`src/rtl/bmp_stream_loader.sv`:
```
// BMP byte-stream loader: accepts a file over valid/ready, writes it to the byte RAM
// and decodes header fields. Define BMP_HEADER_CHECK_EN to enforce signature and file-size checks.
`ifndef BYTE_WIDTH
`define BYTE_WIDTH 8
`endif
`ifndef BMP_TOTAL_SIZE
`define BMP_TOTAL_SIZE 70
`endif

module bmp_stream_loader #(
  parameter int BYTE_WIDTH = `BYTE_WIDTH,
  parameter int TOTAL_SIZE = `BMP_TOTAL_SIZE,
  parameter int ADDR_WIDTH = $clog2(TOTAL_SIZE)
) (
  input  logic                  clk,
  input  logic                  rst,
  input  logic                  start,
  input  logic                  byte_valid,
  input  logic [BYTE_WIDTH-1:0] byte_data,
  output logic                  byte_ready,
  output logic                  RAM_valid,
  output logic [ADDR_WIDTH-1:0] in_addr,
  output logic [BYTE_WIDTH-1:0] in_data,
  output logic                  busy,
  output logic                  done,
  output logic                  error,
  output logic [31:0]           pix_offset,
  output logic [31:0]           img_width,
  output logic [31:0]           img_height,
  output logic [15:0]           bpp
);

  localparam logic [31:0] HDR_LAST = 32'd53;

  typedef enum logic [2:0] {IDLE, HEADER, BODY, DONE, ERR} state_t;

  state_t      state, state_next;
  logic [31:0] cnt;
  logic        accept;
  logic        hdr_bad;
  logic        last_byte;
  logic        restart;
  logic [7:0]  hb;

  assign byte_ready = (state == HEADER) || (state == BODY);
  assign busy       = byte_ready;
  assign done       = (state == DONE);
  assign accept     = byte_valid && byte_ready;
  assign restart    = (state != HEADER) && (state_next == HEADER);
  assign hb         = byte_data[7:0];

`ifdef BMP_HEADER_CHECK_EN
  logic [31:0] file_size;
  logic [31:0] size_now;

  // At count 5 the low three size bytes are already registered; splice in the top byte.
  assign size_now  = {hb, file_size[23:0]};
  assign hdr_bad   = ((cnt == 32'd0) && (hb != 8'h42)) ||
                     ((cnt == 32'd1) && (hb != 8'h4D)) ||
                     ((cnt == 32'd5) && ((size_now < 32'd54) || (size_now > 32'(TOTAL_SIZE))));
  assign last_byte = (cnt > 32'd5) && (cnt + 32'd1 == file_size);
  assign error     = (state == ERR);
`else
  assign hdr_bad   = 1'b0;
  assign last_byte = (cnt + 32'd1 == 32'(TOTAL_SIZE));
  assign error     = 1'b0;
`endif

  always_ff @(posedge clk) begin
    // NOTE: all sequential state uses non-blocking assignments so every register
    // samples pre-edge values regardless of process evaluation order.
    if (rst) state <= IDLE;
    else     state <= state_next;
  end

  always_comb begin
    // NOTE: default assigned first so no path through the case leaves state_next
    // unassigned, which would otherwise infer a latch.
    state_next = state;
    case (state)
      IDLE:         if (start) state_next = HEADER;
      HEADER, BODY: begin
        if (accept) begin
          if (hdr_bad)                                state_next = ERR;
          else if (last_byte)                         state_next = DONE;
          else if (state == HEADER && cnt == HDR_LAST) state_next = BODY;
        end
      end
      DONE:         state_next = start ? HEADER : IDLE;
      ERR:          if (start) state_next = HEADER;
      default:      state_next = IDLE;
    endcase
  end

  always_ff @(posedge clk) begin
    if (rst) begin
      cnt        <= '0;
      RAM_valid  <= 1'b0;
      in_addr    <= '0;
      in_data    <= '0;
      pix_offset <= '0;
      img_width  <= '0;
      img_height <= '0;
      bpp        <= '0;
`ifdef BMP_HEADER_CHECK_EN
      file_size  <= '0;
`endif
    end else begin
      RAM_valid <= accept;
      if (restart) begin
        cnt        <= '0;
        pix_offset <= '0;
        img_width  <= '0;
        img_height <= '0;
        bpp        <= '0;
`ifdef BMP_HEADER_CHECK_EN
        file_size  <= '0;
`endif
      end else if (accept) begin
        in_addr <= cnt[ADDR_WIDTH-1:0];
        in_data <= byte_data;
        if (cnt != '1) cnt <= cnt + 32'd1;
        // Little-endian header fields, one byte lane per accepted offset.
        case (cnt)
`ifdef BMP_HEADER_CHECK_EN
          32'd2:  file_size[7:0]   <= hb;
          32'd3:  file_size[15:8]  <= hb;
          32'd4:  file_size[23:16] <= hb;
          32'd5:  file_size[31:24] <= hb;
`endif
          32'd10: pix_offset[7:0]   <= hb;
          32'd11: pix_offset[15:8]  <= hb;
          32'd12: pix_offset[23:16] <= hb;
          32'd13: pix_offset[31:24] <= hb;
          32'd18: img_width[7:0]    <= hb;
          32'd19: img_width[15:8]   <= hb;
          32'd20: img_width[23:16]  <= hb;
          32'd21: img_width[31:24]  <= hb;
          32'd22: img_height[7:0]   <= hb;
          32'd23: img_height[15:8]  <= hb;
          32'd24: img_height[23:16] <= hb;
          32'd25: img_height[31:24] <= hb;
          32'd28: bpp[7:0]          <= hb;
          32'd29: bpp[15:8]         <= hb;
          default: ;
        endcase
      end
    end
  end

endmodule

```
`config.mk`:
```
export PLATFORM = ihp-sg13g2
export DESIGN_NAME = bmp_stream_loader
export DESIGN_NICKNAME = d
export VERILOG_FILES = /design/src/rtl/bmp_stream_loader.sv
export SDC_FILE = /design/constraint.sdc
export NUM_CORES = 1
export LEC_CHECK = 0
export BUFFER_PORTS_ARGS = -buffer_cell sg13g2_buf_2
export CELL_PAD_IN_SITES_DETAIL_PLACEMENT = 1
export CELL_PAD_IN_SITES_GLOBAL_PLACEMENT = 1
export CORE_ASPECT_RATIO = 1.4
export CORE_MARGIN = 22
export CORE_UTILIZATION = 41
export CTS_CLUSTER_SIZE = 4
export DETAILED_ROUTE_END_ITERATION = 10
export PLACE_DENSITY_LB_ADDON = 0.1
export SLEW_MARGIN = 20
export SYNTH_ARGS = -nofsm -noshare
export SYNTH_HDL_FRONTEND = slang
export SYNTH_SLANG_ARGS = --single-unit
```
`constraint.sdc`:
```
create_clock -name clk -period 1.5 [get_ports clk]
set_input_delay 0 -clock clk [delete_from_list [all_inputs] [get_ports clk]]
set_output_delay 0 -clock clk [all_outputs]
set_load 0.01 [all_outputs]
```
# Word level (Yosys, flattened, before mapping)
# Index checks and enable logic that the tools add are counted.
# W data, S select, Z words.
# classes
n_bitwise,1
mux,6
n_addsub,1
n_reduce_logical,24
eq_ne,23
# op_table
operator,n
$eq A32 B5 Y1 const B,10
$eq A32 B4 Y1 const B,4
$add A32 B1 Y32 const B,1
$eq A32 B6 Y1 const B,1
$eq A32 B7 Y1 const B,1
$ne A32 B32 Y1 const B,1
$reduce_and A2 Y1,16
$mux W3,4
$pmux W3 S3,1
$eq A3 B1 Y1 const B,2
$eq A3 B2 Y1 const B,2
$reduce_or A2 Y1,3
$eq A3 B3 Y1 const B,1
$logic_and A1 B1 Y1,3
$logic_not A3 Y1,1
$ne A3 B1 Y1 const B,1
$logic_or A1 B1 Y1,1
$mux W1,1
$not A1 Y1,1
# totals
elab_cells,74
inputBits,12
reg_bits,163
out_inout_bits,132

# Logic depth before layout (Yosys ltp)
# depth
depth_word,10
mapped_depth,10
mapped_depth_nobuf,6

# Worst setup path after synthesis
# OpenSTA, ideal clock, no wires.
# synth_timing
path_kind,register -> register
start,register cnt[15]
end,register bpp[10]
setup_ns,0.117
slack_ns,0.008
synth_period_minus_slack_ns,1.492
t_required_ns,1.383
arrival_ns,1.374
path_stages_with_launch,9
n_path_buf,2
cell_sequence,dfrbpq_1 -> buf_4 -> nor4_1 -> nand4_1 -> nor4_1 -> nor2b_1 -> buf_8 -> mux2_1 -> and2_1
# synth_via
elab_chain_len,9
word_cells_on_any_way,13
cone_classes,add/sub: 1; eq/ne: 4; mux: 4; reduce/logical: 4
# synth_lines
element,line,source
from (decl),38,logic [31:0] cnt;
from (signal assigned),122,if (cnt != '1) cnt <= cnt + 32'd1;
branches (longest 9 deep; another with $add A32 B1 Y32),-,
to (signal assigned),104,bpp <= '0;
to (signal assigned),115,bpp <= '0;
to (signal assigned),144,32'd29: bpp[15:8] <= hb;
to (decl),30,output logic [15:0] bpp
# Several ways; the timed one is not identified.
# A chain may end at the register's enable or synchronous reset.

# Worst setup path in the final report
# layout_timing
start,register cnt[26]
end,register img_height[9]
# layout_via
elab_chain_len,9
word_cells_on_any_way,13
cone_classes,add/sub: 1; eq/ne: 4; mux: 4; reduce/logical: 4
# layout_lines
element,line,source
branches (longest 9 deep; another with $add A32 B1 Y32),-,
to (signal assigned),103,img_height <= '0;
to (signal assigned),114,img_height <= '0;
to (signal assigned),140,32'd23: img_height[15:8] <= hb;
to (decl),29,"output logic [31:0] img_height,"
# Several ways; the timed one is not identified.

==> flow_summary_export.csv <==
group,metric,value,unit
status,outcome,"finished with violations",
status,violations,"max-fanout violations, negative setup slack",
layout,drive_gt1_frac,0.2777,
logic_synthesis,seq_area_frac_synth,0.5370,
route,num_vias,6939,
cts,path_clk_slew,0.03,ns
layout,layout.nets,1322,
logic_synthesis,syn_area_per_cell,17.94,sq um
route,drc,0,
logic_synthesis,synthTopCellsByCount,"dfrbpq_1 (163), nand2_1 (92), and2_1 (84), mux2_1 (75), a21oi_1 (64)",
global_routing,track_usage,0.08659,
sta,skew,0.007235,ns
sta,fmax,637.0,MHz
critical_path,arrival,1.81,ns
power,p_int,9.159,mW
sta,finalSetupViolations,56,
sta,layout_setup_ws,-0.06974,ns
logic_synthesis,yosysTopAreaCell,"dfrbpq_1",
logic_synthesis,postSynthCellCount,829,
critical_path,crit_type,"reg -> reg",
power,swShare,0.1545,
sta,drv_fanout,1,
power,power_frac_seq,0.545,
critical_path,path_common_cell,"buf_8",
floorplan,core_area,35860,sq um
logic_synthesis,synth_area_leaders,"dfrbpq_1 (54%), mux2_1 (9.2%), and2_1 (5.1%)",
global_routing,grt_pass1_vias,7407,
logic_synthesis,syn-cell-area,14870,sq um
layout,antenna_cells,0,
critical_path,worstPathMaxFanout,8,
floorplan,dieArea,55200,sq um
sta,grt_setup_unrepaired,"yes",
route,drt_iter0_markers,272,
power,comb_power_share,0.027,
global_routing,grt_max_degree,17,
sta,slew_viol_final,0,
sta,post-route-period-util,1.046,
cts,clk_latency,0.37,ns
logic_synthesis,synth_top_area_share,0.5370,
route,post_drt_wl_per_cell,27.75,um
critical_path,crit_family,"simple AND/OR/NAND/NOR gates",
placement,gp_congestion,0.5410,
logic_synthesis,ys_seq_elements,163,
critical_path,cp_slowest_cell,"or4_1",
cts,cts_tree,"built",
logic_synthesis,synth_cell_type_count,30,
cts,cts_buffer_depth,3,
floorplan,initial_utilization,0.4147,
critical_path,end_kind,"register",
sta,worst_pin_slew,0.3138,ns
sta,max_slew_margin,0.8748,
placement,dpl.hpwl,27640,um
critical_path,slowest_delay,0.23,ns
power,p_leak,967.6,nW
layout,synthToLayoutAreaGrowth,39.06,%
layout,fillCellCount,2346,
critical_path,start_kind,"register",
route,avgViaCountPerCell,5.293,
power,clockPowerShare,0.428,
placement,numPortBuffers,142,
power,vdd_drop_max,9260,uV
sta,hold_viol,0,
critical_path,crit_required,1.74,ns
floorplan,taps,0,
global_routing,grt_pass1_wl,54000,um
global_routing,gr-total-overflow,0,
logic_synthesis,synth_top_flop_cell,"dfrbpq_1",
cts,cts_buffers,49,
power,p_per_area,523.9,nW/um^2
floorplan,die_y,269.3,um
job,maxCapViolCount,0,
placement,dp_slack,-0.1718,ns
floorplan,die_x,205.0,um
floorplan,num_rows,59,
critical_path,crit_buf_inv,4,
route,totalWireLength,36380,um
route,drtAntennaViolNets,0,
cts,cts_max_level,5,
critical_path,path_cells,"nor4_2 > nand4_1 > buf_4 > or4_1 > buf_8 > nor3_2 > buf_8 > buf_2 > nand2b_1 > a21oi_2",
logic_synthesis,yosysWarnings,1,
power,finalPower,10.83,mW
route,drt_first_pass_iters,5,
power,switchingPower,1.674,mW
sta,whs,0.1867,ns
cts,clock-sinks,163,
floorplan,io_pins,144,
min_path,hp-class,"in -> reg",
sta,fin_crit,1.570,ns
global_routing,antenna_found_initial,0,
logic_synthesis,yosys.cell_count.top_type,"dfrbpq_1",
cts,cts_root_buf,"buf_8",
cell families after synthesis:
family / after synthesis / share of synthesized area
AND/OR/NAND/NOR: 374 / 0.2247
flip-flops: 163 / 0.5370
buffers and inverters: 103 / 0.06564
AO/OA/AOI/OAI: 83 / 0.05185
multiplexers: 75 / 0.09151
XOR/XNOR: 29 / 0.02831
other: 2 / 0.0009761
placed cells by master (no fill, tap or decap), types with 10 or more instances in the layout:
| cell type | netlist | layout |
|---|---|---|
| dfrbpq_2 | 0 | 13 |
| buf_4 | 18 | 20 |
| buf_8 | 5 | 59 |
| tiehi | 1 | 163 |
| nor3_1 | 16 | 10 |
| buf_2 | 19 | 179 |
| nand2_2 | 0 | 28 |
| nor2_1 | 46 | 44 |
| nand4_1 | 31 | 31 |
| buf_1 | 51 | 123 |
| a21oi_1 | 64 | 39 |
| dlygate4sd3_1 | 0 | 12 |
| nand2_1 | 92 | 64 |
| o21ai_1 | 13 | 13 |
| mux2_1 | 75 | 75 |
| dfrbpq_1 | 163 | 150 |
| nand3_1 | 31 | 31 |
| and2_1 | 84 | 83 |
| nand2b_1 | 33 | 33 |
| inv_1 | 10 | 13 |
| a21oi_2 | 0 | 25 |
| xor2_1 | 18 | 18 |
| xnor2_1 | 11 | 11 |
| buf_16 | 0 | 17 |
per-stage QoR:
| stage | area, sq um | instances | utilization | TNS [ns] |
|---|---|---|---|---|
| floorplan | 16050 | 991 | - | 0 |
| global placement | 18050 | 1212 | 0.5034 | -7.584 |
| detailed placement | 18050 | 1212 | 0.5034 | -10.75 |
| CTS | 20040 | 1286 | 0.5589 | -1.969 |
| global route | 20680 | 1311 | 0.5766 | -12.68 |
| finish | 20680 | 1311 | 0.5766 | -1.545 |
flip-flops by register name, indices dropped and copies added (netlist names), 3 cells and up:
| name | flops |
|---|---|
| bpp | 16 |
| cnt | 32 |
| img_height | 32 |
| img_width | 32 |
| in_addr | 7 |
| in_data | 8 |
| pix_offset | 32 |
| state | 3 |
power groups by stage:
stage | registers, mW | clock network [mW] | logic (mW)
final | 5.91 | 4.64 | 0.292
after global routing | 5.90 | 4.87 | 0.329
after CTS | 5.90 | 4.68 | 0.279
after detailed placement | 5.96 | 0 | 0.256
after global placement | 5.95 | 0 | 0.256
after floorplan | 5.96 | 0 | 0.137
final timing paths:
path | start | endpoint | slack, ns | cells after the start
min | start | state[2]$_SDFF_PP0_ | 0.19 | 4
min reg2reg | in_addr[5]$_SDFFE_PP0P_ | in_addr[5]$_SDFFE_PP0P_ | 0.29 | 2
max | cnt[26]$_SDFFE_PP0P_ | img_height[9]$_SDFFE_PP0P_ | -0.07 | 10
max reg2reg | cnt[26]$_SDFFE_PP0P_ | img_height[9]$_SDFFE_PP0P_ | -0.07 | 10
worst register-to-register path, stage delays in order (launching register included):
cell and delay, ns:
dfrbpq_2 0.19, nor4_2 0.19, nand4_1 0.16, buf_4 0.13, or4_1 0.23, buf_8 0.11
nor3_2 0.09, buf_8 0.13, buf_2 0.09, nand2b_1 0.08, a21oi_2 0.06
area by class of cell:
type	instances	area, sq um	area share
Clock inverter	3	16.33	0.0007897
Tie cell	164	1190	0.05756
Inverter	10	54.43	0.002632
Multi-Input combinational cell	561	6243	0.3019
Sequential cell	163	8009	0.3873
Timing Repair Buffer	361	3661	0.1771
Clock buffer	49	1504	0.07274
per-layer routing:
layer   wire (um)  vias to the layer above  GRT usage  share of wire
Metal1          -                     3692          -              -
Metal2      20730                     3148     0.2290           0.57
Metal3      14930                       99     0.1272           0.41
Metal4        721                        0   0.001593          0.020
Metal5          0                        -          0              0
repair_timing:
item	in CTS	in global routing
hold buffers	12	0
pin swaps	27	57
setup buffers	10	26
endpoints found under the hold margin	67	0
gates resized for setup	31	91
setup endpoints to repair	115	159
No activity file was read; power rests on OpenSTA's default activity.
